### src/rtl/proc_ctrl_seq_if.sv
`default_nettype none
// ============================================================================
// Module   : proc_ctrl_seq_if
// Purpose  : Bundle carrying the sequencer's handshake and control signals
//            between the control sequencer and the processor datapath.
// Signals  : run, din[8:0], g_nz         -> into the sequencer
//            sel[9:0], r_in[7:0], a_in,
//            g_in, ir_in, add_sub, done  <- out of the sequencer
// Modports : master - the control sequencer (drives bus select / enables)
//            slave  - the datapath side (drives run/din/g_nz, consumes rest)
// Revision : 1.0 - initial release
// ============================================================================
interface proc_ctrl_seq_if;
  logic       run;
  logic [8:0] din;
  logic       g_nz;
  logic [9:0] sel;
  logic [7:0] r_in;
  logic       a_in;
  logic       g_in;
  logic       ir_in;
  logic       add_sub;
  logic       done;

  modport master (
    input  run, din, g_nz,
    output sel, r_in, a_in, g_in, ir_in, add_sub, done
  );

  modport slave (
    output run, din, g_nz,
    input  sel, r_in, a_in, g_in, ir_in, add_sub, done
  );
endinterface
`default_nettype wire

### src/rtl/proc_ctrl_seq.sv
`default_nettype none
// ============================================================================
// Module   : proc_ctrl_seq
// Purpose  : Control sequencer for the simple processor datapath. Fetches a
//            9-bit instruction {op, x, y} in T0 and steps through T1..T3,
//            issuing the one-hot bus select, register/A/G load enables, the
//            ALU add/subtract control and a one-cycle done strobe.
// Ports    : clk    - rising-edge clock
//            reset  - asynchronous active-high reset
//            bus    - proc_ctrl_seq_if.master (run, din, g_nz in;
//                     sel, r_in, a_in, g_in, ir_in, add_sub, done out)
// Config   : PROC_CTRL_MVNZ_EN - when defined, opcode 100 is MVNZ (move
//            R[y] to R[x] only if g_nz); otherwise opcode 100 is a NOP and
//            g_nz is ignored.
// Revision : 1.0 - initial release
// ============================================================================
module proc_ctrl_seq (
  input  wire               clk,
  input  wire               reset,
  proc_ctrl_seq_if.master   bus
);

  typedef enum logic [1:0] {
    T0 = 2'd0,
    T1 = 2'd1,
    T2 = 2'd2,
    T3 = 2'd3
  } state_t;

  localparam logic [2:0] c_op_mv   = 3'b000;
  localparam logic [2:0] c_op_mvi  = 3'b001;
  localparam logic [2:0] c_op_add  = 3'b010;
  localparam logic [2:0] c_op_sub  = 3'b011;
`ifdef PROC_CTRL_MVNZ_EN
  localparam logic [2:0] c_op_mvnz = 3'b100;
`endif

  localparam logic [9:0] c_sel_din = 10'b0000000001;
  localparam logic [9:0] c_sel_g   = 10'b1000000000;

  state_t     r_state;
  logic [8:0] r_ir;

  logic [2:0] w_op;
  logic [2:0] w_x;
  logic [2:0] w_y;

  logic [9:0] w_sel;
  logic [7:0] w_r_in;
  logic       w_a_in;
  logic       w_g_in;
  logic       w_ir_in;
  logic       w_add_sub;
  logic       w_done;

  assign w_op = r_ir[8:6];
  assign w_x  = r_ir[5:3];
  assign w_y  = r_ir[2:0];

  // Register k sits on bus select bit k+1 (bit 0 is DIN).
  function automatic logic [9:0] reg_sel(input logic [2:0] k);
    reg_sel = 10'b0000000010 << k;
  endfunction

  function automatic logic [7:0] reg_load(input logic [2:0] k);
    reg_load = 8'b00000001 << k;
  endfunction

  // --------------------------------------------------------------------------
  // State register and instruction register. IR is only written on the
  // fetch edge, so it stays stable for the whole of T1..T3.
  // --------------------------------------------------------------------------
  always_ff @(posedge clk or posedge reset) begin
    if (reset) begin
      r_state <= T0;
      r_ir    <= 9'b0;
    end else begin
      case (r_state)
        T0: begin
          if (bus.run) begin
            r_ir    <= bus.din;
            r_state <= T1;
          end
        end
        T1: begin
          if (w_op == c_op_add || w_op == c_op_sub) begin
            r_state <= T2;
          end else begin
            r_state <= T0;
          end
        end
        T2:      r_state <= T3;
        T3:      r_state <= T0;
        default: r_state <= T0;
      endcase
    end
  end

  // --------------------------------------------------------------------------
  // Output decode. Combinational from state and IR so the datapath sees the
  // controls in the same cycle the state is entered.
  // --------------------------------------------------------------------------
  always_comb begin
    w_sel     = c_sel_din;
    w_r_in    = 8'b0;
    w_a_in    = 1'b0;
    w_g_in    = 1'b0;
    w_ir_in   = 1'b0;
    w_add_sub = 1'b0;
    w_done    = 1'b0;

    case (r_state)
      T0: begin
        // Reset gates the fetch strobe so nothing is captured while held.
        w_ir_in = bus.run & ~reset;
      end
      T1: begin
        case (w_op)
          c_op_mv: begin
            w_sel  = reg_sel(w_y);
            w_r_in = reg_load(w_x);
            w_done = 1'b1;
          end
          c_op_mvi: begin
            w_sel  = c_sel_din;
            w_r_in = reg_load(w_x);
            w_done = 1'b1;
          end
          c_op_add, c_op_sub: begin
            w_sel  = reg_sel(w_x);
            w_a_in = 1'b1;
          end
`ifdef PROC_CTRL_MVNZ_EN
          c_op_mvnz: begin
            w_sel  = reg_sel(w_y);
            w_r_in = bus.g_nz ? reg_load(w_x) : 8'b0;
            w_done = 1'b1;
          end
`endif
          default: begin
            // Unassigned opcodes retire as a NOP in a single execute cycle.
            w_done = 1'b1;
          end
        endcase
      end
      T2: begin
        w_sel     = reg_sel(w_y);
        w_g_in    = 1'b1;
        w_add_sub = (w_op == c_op_sub);
      end
      T3: begin
        w_sel  = c_sel_g;
        w_r_in = reg_load(w_x);
        w_done = 1'b1;
      end
      default: begin
        w_sel = c_sel_din;
      end
    endcase
  end

`ifndef PROC_CTRL_MVNZ_EN
  // g_nz has no consumer when MVNZ is compiled out.
  logic w_unused;
  assign w_unused = bus.g_nz;
`endif

  assign bus.sel     = w_sel;
  assign bus.r_in    = w_r_in;
  assign bus.a_in    = w_a_in;
  assign bus.g_in    = w_g_in;
  assign bus.ir_in   = w_ir_in;
  assign bus.add_sub = w_add_sub;
  assign bus.done    = w_done;

endmodule
`default_nettype wire

### src/flat_wrapper.sv
// flat-port wrapper written by rule: the top's interface ports become plain ports
module proc_ctrl_seq_flat 
  (clk, reset, bus_run, bus_din, bus_g_nz, bus_sel, bus_r_in, bus_a_in, bus_g_in, bus_ir_in, bus_add_sub, bus_done);
  proc_ctrl_seq_if bus_i ();
  input  wire clk;
  input  wire reset;
  input wire logic [$bits(bus_i.run)-1:0] bus_run;
  input wire logic [$bits(bus_i.din)-1:0] bus_din;
  input wire logic [$bits(bus_i.g_nz)-1:0] bus_g_nz;
  output wire logic [$bits(bus_i.sel)-1:0] bus_sel;
  output wire logic [$bits(bus_i.r_in)-1:0] bus_r_in;
  output wire logic [$bits(bus_i.a_in)-1:0] bus_a_in;
  output wire logic [$bits(bus_i.g_in)-1:0] bus_g_in;
  output wire logic [$bits(bus_i.ir_in)-1:0] bus_ir_in;
  output wire logic [$bits(bus_i.add_sub)-1:0] bus_add_sub;
  output wire logic [$bits(bus_i.done)-1:0] bus_done;
  assign bus_i.run = bus_run;
  assign bus_i.din = bus_din;
  assign bus_i.g_nz = bus_g_nz;
  assign bus_sel = bus_i.sel;
  assign bus_r_in = bus_i.r_in;
  assign bus_a_in = bus_i.a_in;
  assign bus_g_in = bus_i.g_in;
  assign bus_ir_in = bus_i.ir_in;
  assign bus_add_sub = bus_i.add_sub;
  assign bus_done = bus_i.done;
  proc_ctrl_seq u_core (.clk(clk), .reset(reset), .bus(bus_i));
endmodule
### config.mk
export PLATFORM = asap7
export DESIGN_NAME = proc_ctrl_seq_flat
export DESIGN_NICKNAME = d
export VERILOG_FILES = /design/src/rtl/proc_ctrl_seq_if.sv /design/src/rtl/proc_ctrl_seq.sv /design/src/flat_wrapper.sv
export SDC_FILE = /design/constraint.sdc
export NUM_CORES = 1
export LEC_CHECK = 0
export BUFFER_PORTS_ARGS = -buffer_cell BUFx2_ASAP7_75t_R
export CORE_ASPECT_RATIO = 1.2
export CORE_MARGIN = 1
export CORE_UTILIZATION = 49
export CORNER = WC
export CTS_CLUSTER_SIZE = 40
export DETAILED_ROUTE_END_ITERATION = 10
export PLACE_DENSITY = 0.79
export RECOVER_POWER = 25
export SYNTH_ARGS = -nofsm -noshare
export SYNTH_HDL_FRONTEND = slang
export SYNTH_SLANG_ARGS = --single-unit
### constraint.sdc
# times in ps, capacitances in fF
create_clock -name clk -period 370 [get_ports clk]
set_input_delay 0 -clock clk [delete_from_list [all_inputs] [get_ports clk]]
set_output_delay 0 -clock clk [all_outputs]
set_load 1 [all_outputs]
* After elaboration in Yosys (flattened, before gate mapping) *
Cells that the tools add are included.
Widths: inputs -> output; s select.

word-level totals
  output and inout bits = 23
  flip-flop bits (word level) = 11
  word-level logic and storage cells = 34

operators by class
  muxes and demuxes = 14
  bitwise operators = 2
  equality and inequality tests = 7
  reduce and logical (&&, ||, !) cells = 6
  shift-type cells = 3

operator list
  kind                  number
  $pmux 10 s3           1
  $pmux 10 s2           1
  $shl 2x3->10 const A  2
  $pmux 8 s2            1
  $mux 8                1
  $pmux 2 s4            1
  $shl 1x3->8 const A   1
  $eq 3x2->1 const B    2
  $mux 1                6
  $eq 2x2->1 const B    2
  $mux 2                2
  $reduce_or 2->1       2
  $eq 3x1->1 const B    1
  $logic_not 3->1       1
  $eq 2x1->1 const B    1
  $logic_not 2->1       1
  $ne 2x2->1 const B    1
  $pmux 1 s2            1
  $reduce_and 2->1      1
  $and 1x1->1           1
  $logic_or 1x1->1      1
  $not 1->1             1

* Longest topological paths before layout *
Gate-level depths: netlist of the first run.

  word-level depth = 4
  mapped depth = 6
  mapped depth without buffers = 4

* Worst setup path before layout of the first run *
OpenSTA, ideal clock, no wires.

  path type = register -> register
  start = register u_core.r_state[1]
  end = register u_core.r_ir[3]
  required time = 336.0 ps
  setup slack = 49.7 ps
  cell stages (with the launch flop) = 6
  clock period less this slack = 320.3 ps
  arrival time = 286.2 ps
  path through = DFFASRHQNx1 INVx1 OR3x1 BUFx6f NAND2x1 OA21x2

on the way
  cells in the longest elaborated chain, start to end = 2

RTL lines
  element                     RTL line             text
  start, declared             proc_ctrl_seq.sv:41  state_t r_state;
  start signal, assigned      proc_ctrl_seq.sv:75  r_state <= T0;
  start signal, assigned      proc_ctrl_seq.sv:82  r_state <= T1;
  start signal, assigned      proc_ctrl_seq.sv:87  r_state <= T2;
  $logic_not 2->1             proc_ctrl_seq.sv:78  case (r_state)
  $reduce_and 2->1 (no line)  -
  end signal, assigned        proc_ctrl_seq.sv:81  r_ir <= bus.din;
  end, declared               proc_ctrl_seq.sv:42  logic [8:0] r_ir;

Every way passes these cells.
A chain may end at the register's enable or synchronous reset.

* Worst setup path after layout of the first run *
  start = register u_core.r_state[1]
  end = output bus_sel[1]

on the way
  cells in the longest elaborated chain, start to end = 2

RTL lines
  element                                   RTL line              text
  $eq 2x2->1 or $eq 2x1->1 (tied branches)  proc_ctrl_seq.sv:112  case (r_state)
  $pmux 10 s3 (*)                           proc_ctrl_seq.sv:112
  end, declared                             flat_wrapper.sv:10    output wire logic [$bits(bus_i.sel)-1:0] bus_sel;

Mark *: on every way between the ends. The rest lies on a longest branch, timed or not.

==> metrics, run 1 <==
first-pass GRT wire length 469 microns; top cells by count, synth INVx1 (13), OA21x2 (12), DFFASRHQNx1 (11); Fin Hold WS 0.4543 ps; leakage dissipation approximately 240 nW; max_slew headroom 0.5288; Startpoint Class register; RSZ-0062 raised after global routing yes; Setup Skew about 5 ps; die area between 40 and 50 sq um; worst slack at placement about 37 ps; remaining global-route overflow 0; area leader, netlist DFFASRHQNx1; M4 Wirelength between 30 and 40 microns; number of vias per cell 5.370; Placed Cells 170; Distinct cells, synth 25; Avg Inst Size Synth about 0.13 sq um; largest net degree at the start of global routing 20; first-pass iteration count of the detailed router 3; total length of routed wires 283 microns; measured slew at the worst slew-check pin roughly 150 ps; number of H-tree levels 1; Hold Path Class in -> async; routability cong. 0.4707; initial DRC count 30; WL M2 between 80 and 90 microns; total power about 0.00019 W; ANT nets after route 0; Die Span Y around 7.4 microns; Final Cycle Share 1.035; Crit Path Category reg -> out; Die Wd between 6 and 7 microns; share of cells above drive strength 1 0.6118; Clock Latency Late Sink 60 ps; crit path capture type primary output; setup ws final -12.95 ps; Max IR drop VDD between 5000 and 6000 uV; Avg WL per Cell roughly 1.4 microns; Fmax achieved ~2600 MHz; synth warn 1; Ant. Diodes 0; Synth Register Bits 11; most common cell in the synthesized netlist INVx1; maximum clock path buffer count 2; core area approximately 23 sq um; violated checks negative setup slack; min Tclk post-route 382.9 ps; most common flop cell mapped by yosys DFFASRHQNx1; post-synthesis cell area 11.93 sq um; residual DRC count 0; Initial Util 0.5250; Slew Limit Fails 0; vias between 1000 and 1500; fin cells 208; DP Wirelength ~180 microns; Num CTS Buffers 3; clk root buf BUFx2; Req. time, crit path between 300 and 400 ps; Seq/Total Area, Yosys 0.3496; final setup fails 17; Max-Cap Viols 0; arrival time at the worst endpoint approximately 380 ps; TritonCTS clock tree done; Gate Count Post-Synth between 90 and 100; M3 WL approximately 150 microns; outcome complete, but fails checks; GRT Util Overall 0.07680; I/O Pins 36; vias in the first global route 1080; Power Dens Cells about 10000 mW/mm^2; Rows 19; Area Overhead vs Synth 55.02%; beginning of the critical path u_core.r_state[1]; Reg-to-Reg End u_core.r_ir[7]; worst r2r path cells 7; CTS clk-pin slew, worst paths roughly 34 ps; Net count, final around 180; Register-to-Register Setup Slack -9 ps; Worst R2R Start u_core.r_state[0]; Post-synth ARST share 1.000; Util after Layout 0.8139; Critical Path Fanout Max 4; share of the synthesized area in the top cell type 0.3496; top post-synthesis cells by area DFFASRHQNx1 (35%), OA21x2 (10%), NAND2x1 (7.3%); CTS sink cnt 11; PortBufs 34; final hold violation count 0
[placed cells by master, fill, tap and decap left out]
cell type / count
BUFx2: 53
BUFx3: 20
INVx1: 13
OA21x2: 12
DFFASRHQNx1: 11
TIEHIx1: 11
NAND2x1: 10
NOR2x1: 9
AO32x1: 6
AND2x2: 5
AND3x1: 2
AND2x4: 2
AO33x2: 2
BUFx6f: 2
INVx3: 1
OR3x1: 1
AND2x6: 1
INVx2: 1
AND4x2: 1
OR2x4: 1
AO21x1: 1
OR2x2: 1
NOR3x1: 1
AND5x2: 1
OA211x2: 1
AND4x1: 1
[worst max-delay path: stages, from the launching register on]
cell	delay [ps]
DFFASRHQNx1	101
BUFx3	41
AND5x2	46
OA21x2	42
AO33x2	62
BUFx3	30
[logic make-up after synthesis]
logic type,synth area share
buffers and inverters,0.1491
AND/OR/NAND/NOR,0.2946
flip-flops,0.3496
other,0.003667
AO/OA/AOI/OAI,0.2029
[registers in the layout, indices dropped and copies added (netlist names)]
signal,count
u_core.r_state,2
u_core.r_ir,9
[final cells by class]
cell class | count | area, sq um
inverter | 15 | 0.6998
tap | 38 | 1.108
timing repair buffer | 71 | 5.613
sequential | 11 | 4.170
tie | 11 | 0.4811
fill | 112 | 4.228
multi-input combinational | 58 | 6.124
clock buffer | 4 | 0.2916
[timing repair]
action | 4_1_cts | 5_1_grt
pin swaps | 14 | 4
setup endpoints to repair | 16 | 24
endpoints found under the hold margin | 21 | 0
setup buffers | 8 | 4
hold buffers | 21 | 0
gates cloned | 0 | 1
resized for setup | 18 | 4
[how the worst max path moves through the flow]
stage | endpoint | cells past startpoint | slack [ps]
floorplan | u_core.r_ir[3] | 5 | 50
global placement | u_core.r_ir[4] | 5 | 40
detailed placement | u_core.r_ir[5] | 5 | 37
CTS | bus_sel[5] | 5 | -13
global route | bus_sel[5] | 5 | -22
finish | bus_sel[1] | 5 | -13
[routing by layer]
layer	up-vias	share of wire	GRT usage
M7	-	0	0
M6	0	0	0
M5	0	0.039	0.02799
M4	18	0.11	0.02988
M3	82	0.54	0.1743
M2	568	0.30	0.1409
M1	449	-	-
[per-stage QoR]
stage | setup TNS [ps] | cell area (sq um)
2_1_floorplan | 0 | 12.36
3_3_place_gp | 0 | 15.13
3_5_place_dp | 0 | 15.13
4_1_cts | -86.11 | 17.98
5_1_grt | -295.8 | 18.49
6_report | -109.0 | 18.49
[power breakdown]
part | internal [W] | switching (W)
combinational | 0.0000601 | 0.0000484
sequential | 0.0000469 | 0.0000195
clock | 0.00000851 | 0.00000942
total | 0.000116 | 0.0000774
Power figures use the tool's default switching activity.
==> run 2: changes to the inputs <==
--- a/config.mk
+++ b/config.mk
@@ -8,12 +8,15 @@
 export BUFFER_PORTS_ARGS = -buffer_cell BUFx2_ASAP7_75t_R
 export CORE_ASPECT_RATIO = 1.2
 export CORE_MARGIN = 1
-export CORE_UTILIZATION = 49
+export CORE_UTILIZATION = 50
 export CORNER = WC
+export CTS_BUF_LIST = BUFx2_ASAP7_75t_R
 export CTS_CLUSTER_SIZE = 40
 export DETAILED_ROUTE_END_ITERATION = 10
-export PLACE_DENSITY = 0.79
+export PLACE_DENSITY = 0.8
 export RECOVER_POWER = 25
+export REMOVE_ABC_BUFFERS = 1
+export SKIP_LAST_GASP = 1
 export SYNTH_ARGS = -nofsm -noshare
 export SYNTH_HDL_FRONTEND = slang
 export SYNTH_SLANG_ARGS = --single-unit
==> run 2 against run 1 <==
- the flow still finishes with violations (negative setup slack)
- critical endpoint unchanged
- final area shrank 3.5%
- die area shrank 1.4%
- global-route usage shrank 0.44 points
- critical path type unchanged
==> metrics, run 2 (synthesis results as in run 1) <==
outcome complete, but fails checks; violated checks negative setup slack; share of cells above drive strength 1 0.5951; number of H-tree levels 1; min Tclk post-route about 380 ps; setup ws final -9.718 ps; Fmax achieved roughly 2600 MHz; Combinational Power Share 0.548; TritonCTS clock tree done; Hold Path Class in -> async; switching share of total power 0.4033; Max-Cap Viols 0; RSZ-0062 raised after global routing yes; Pint roughly 0.00011 W; I/O Pins 36; worst r2r path cells 6; register with the most flip-flops u_core.r_ir; Die Span Y 7.350 microns; fin cells between 200 and 250; final setup fails 14; largest net degree at the start of global routing 20; PortBufs 34; vias in the first global route about 1000; Ant. Diodes 0; Max IR drop VDD 4502 uV; share of power burned in the clock network 0.094; Reg-to-Reg End u_core.r_ir[3]; total length of routed wires ~270 microns; Startpoint Class register; leakage dissipation between 200 and 250 nW; Rows 19; ANT nets after route 0; net switching power figure ~0.000075 W; CTS clk-pin slew, worst paths ~33 ps; remaining global-route overflow 0; Initial Util 0.5250; Req. time, crit path about 370 ps; initial DRC count 10; Worst R2R Start u_core.r_state[0]; die area 47.47 sq um; routability cong. 0.4805; Clock Latency Late Sink between 50 and 60 ps; Register-to-Register Setup Slack roughly 13 ps; Avg WL per Cell between 1 and 1.5 microns; Final Cycle Share 1.026; Net count, final around 180; first-pass GRT wire length ~450 microns; crit path capture type primary output; arrival time at the worst endpoint ~380 ps; leading cell type in the layout, fill and taps excluded BUFx2; clk root buf BUFx2; Power Dens Cells 10380 mW/mm^2; Reg power frac 0.358; Critical Path Fanout Max 4; Fillers 115; core area ~23 sq um; vias approximately 1100; worst slack at placement approximately 52 ps; number of flip-flops in the largest register 9; maximum clock path buffer count 2; number of vias per cell between 5 and 6; Setup Skew between 5 and 6 ps; residual DRC count 0; DP Wirelength approximately 190 microns; Crit Path Category reg -> out; GRT Util Overall 0.07244; measured slew at the worst slew-check pin between 100 and 150 ps; CTS sink cnt 11; commonest cells after routing, fill and taps aside BUFx2 (50), BUFx3 (17), INVx1 (13); first-pass iteration count of the detailed router 3; Slew Limit Fails 0; max_slew headroom 0.5547; Placed Cells 170; Largest regs u_core.r_ir (9), u_core.r_state (2); Num CTS Buffers 3; Area Overhead vs Synth 49.52%; final hold violation count 0; Die Wd 6.458 microns
==> run 2: per-layer routing <==
metal / up-vias / GRT usage / wire length [microns]
M3: 58 / 0.1575 / 139
M6: 0 / 0 / 0
M5: 0 / 0.03731 / 21
M4: 25 / 0.02394 / 19
M7: - / 0 / 0
M1: 435 / - / -
M2: 551 / 0.1350 / 85
==> run 2: layout make-up <==
type / count / area [sq um] / share of cell area
Timing Repair Buffer: 64 / 4.957 / 0.2780
Sequential cell: 11 / 4.170 / 0.2339
Multi-Input combinational cell: 58 / 6.124 / 0.3434
Inverter: 15 / 0.6998 / 0.03925
Clock buffer: 4 / 0.2916 / 0.01635
Tap cell: 38 / 1.108 / 0.06214
Tie cell: 11 / 0.4811 / 0.02698
==> run 2: critical path, cell delays in order, from the launching register on <==
cell,delay (ps)
DFFASRHQNx1,111
INVx3,22
AND5x2,49
OA21x2,42
AO33x2,65
BUFx3,30
==> run 2: power groups by stage <==
stage | sequential, W | clock (W) | combinational [W]
after CTS | 0.0000654 | 0.0000176 | 0.0000989
after global routing | 0.0000675 | 0.0000190 | 0.000106
final | 0.0000664 | 0.0000174 | 0.000101
after detailed placement | 0.0000665 | 0 | 0.0000871
after global placement | 0.0000661 | 0 | 0.0000858
after floorplan | 0.0000657 | 0 | 0.0000657
==> run 2: how the worst max path moves through the flow <==
stage | cells past startpoint | from | end
floorplan | 4 | u_core.r_state[1] | u_core.r_ir[0]
global placement | 5 | u_core.r_ir[7] | bus_sel[5]
detailed placement | 5 | u_core.r_ir[7] | bus_sel[5]
CTS | 5 | u_core.r_state[1] | bus_sel[1]
global route | 5 | u_core.r_state[0] | bus_sel[1]
finish | 5 | u_core.r_state[0] | bus_sel[1]
==> run 2: what timing repair did <==
action	in CTS	in global routing
hold buffers	20	1
cloned	0	0
endpoints found under the setup margin	13	16
gates resized for setup	11	6
setup buffers	5	1
pin swaps	10	11
endpoints found under the hold margin	21	1
==> run 2: per-stage QoR <==
stage / total power, W / instance area [sq um] / hold WS, ps / TNS (ps) / utilization
finish: 0.0001852 / 17.83 / 0.4077 / -49.52 / 0.7850
global route: 0.0001930 / 17.83 / 2.599 / -264.7 / 0.7850
CTS: 0.0001819 / 17.58 / 0.1767 / -40.79 / 0.7741
detailed placement: 0.0001536 / 15.13 / 40.38 / 0 / 0.6662
global placement: 0.0001519 / 15.13 / 40.24 / 0 / 0.6662
floorplan: 0.0001315 / 11.28 / 7.644 / -36.09 / -
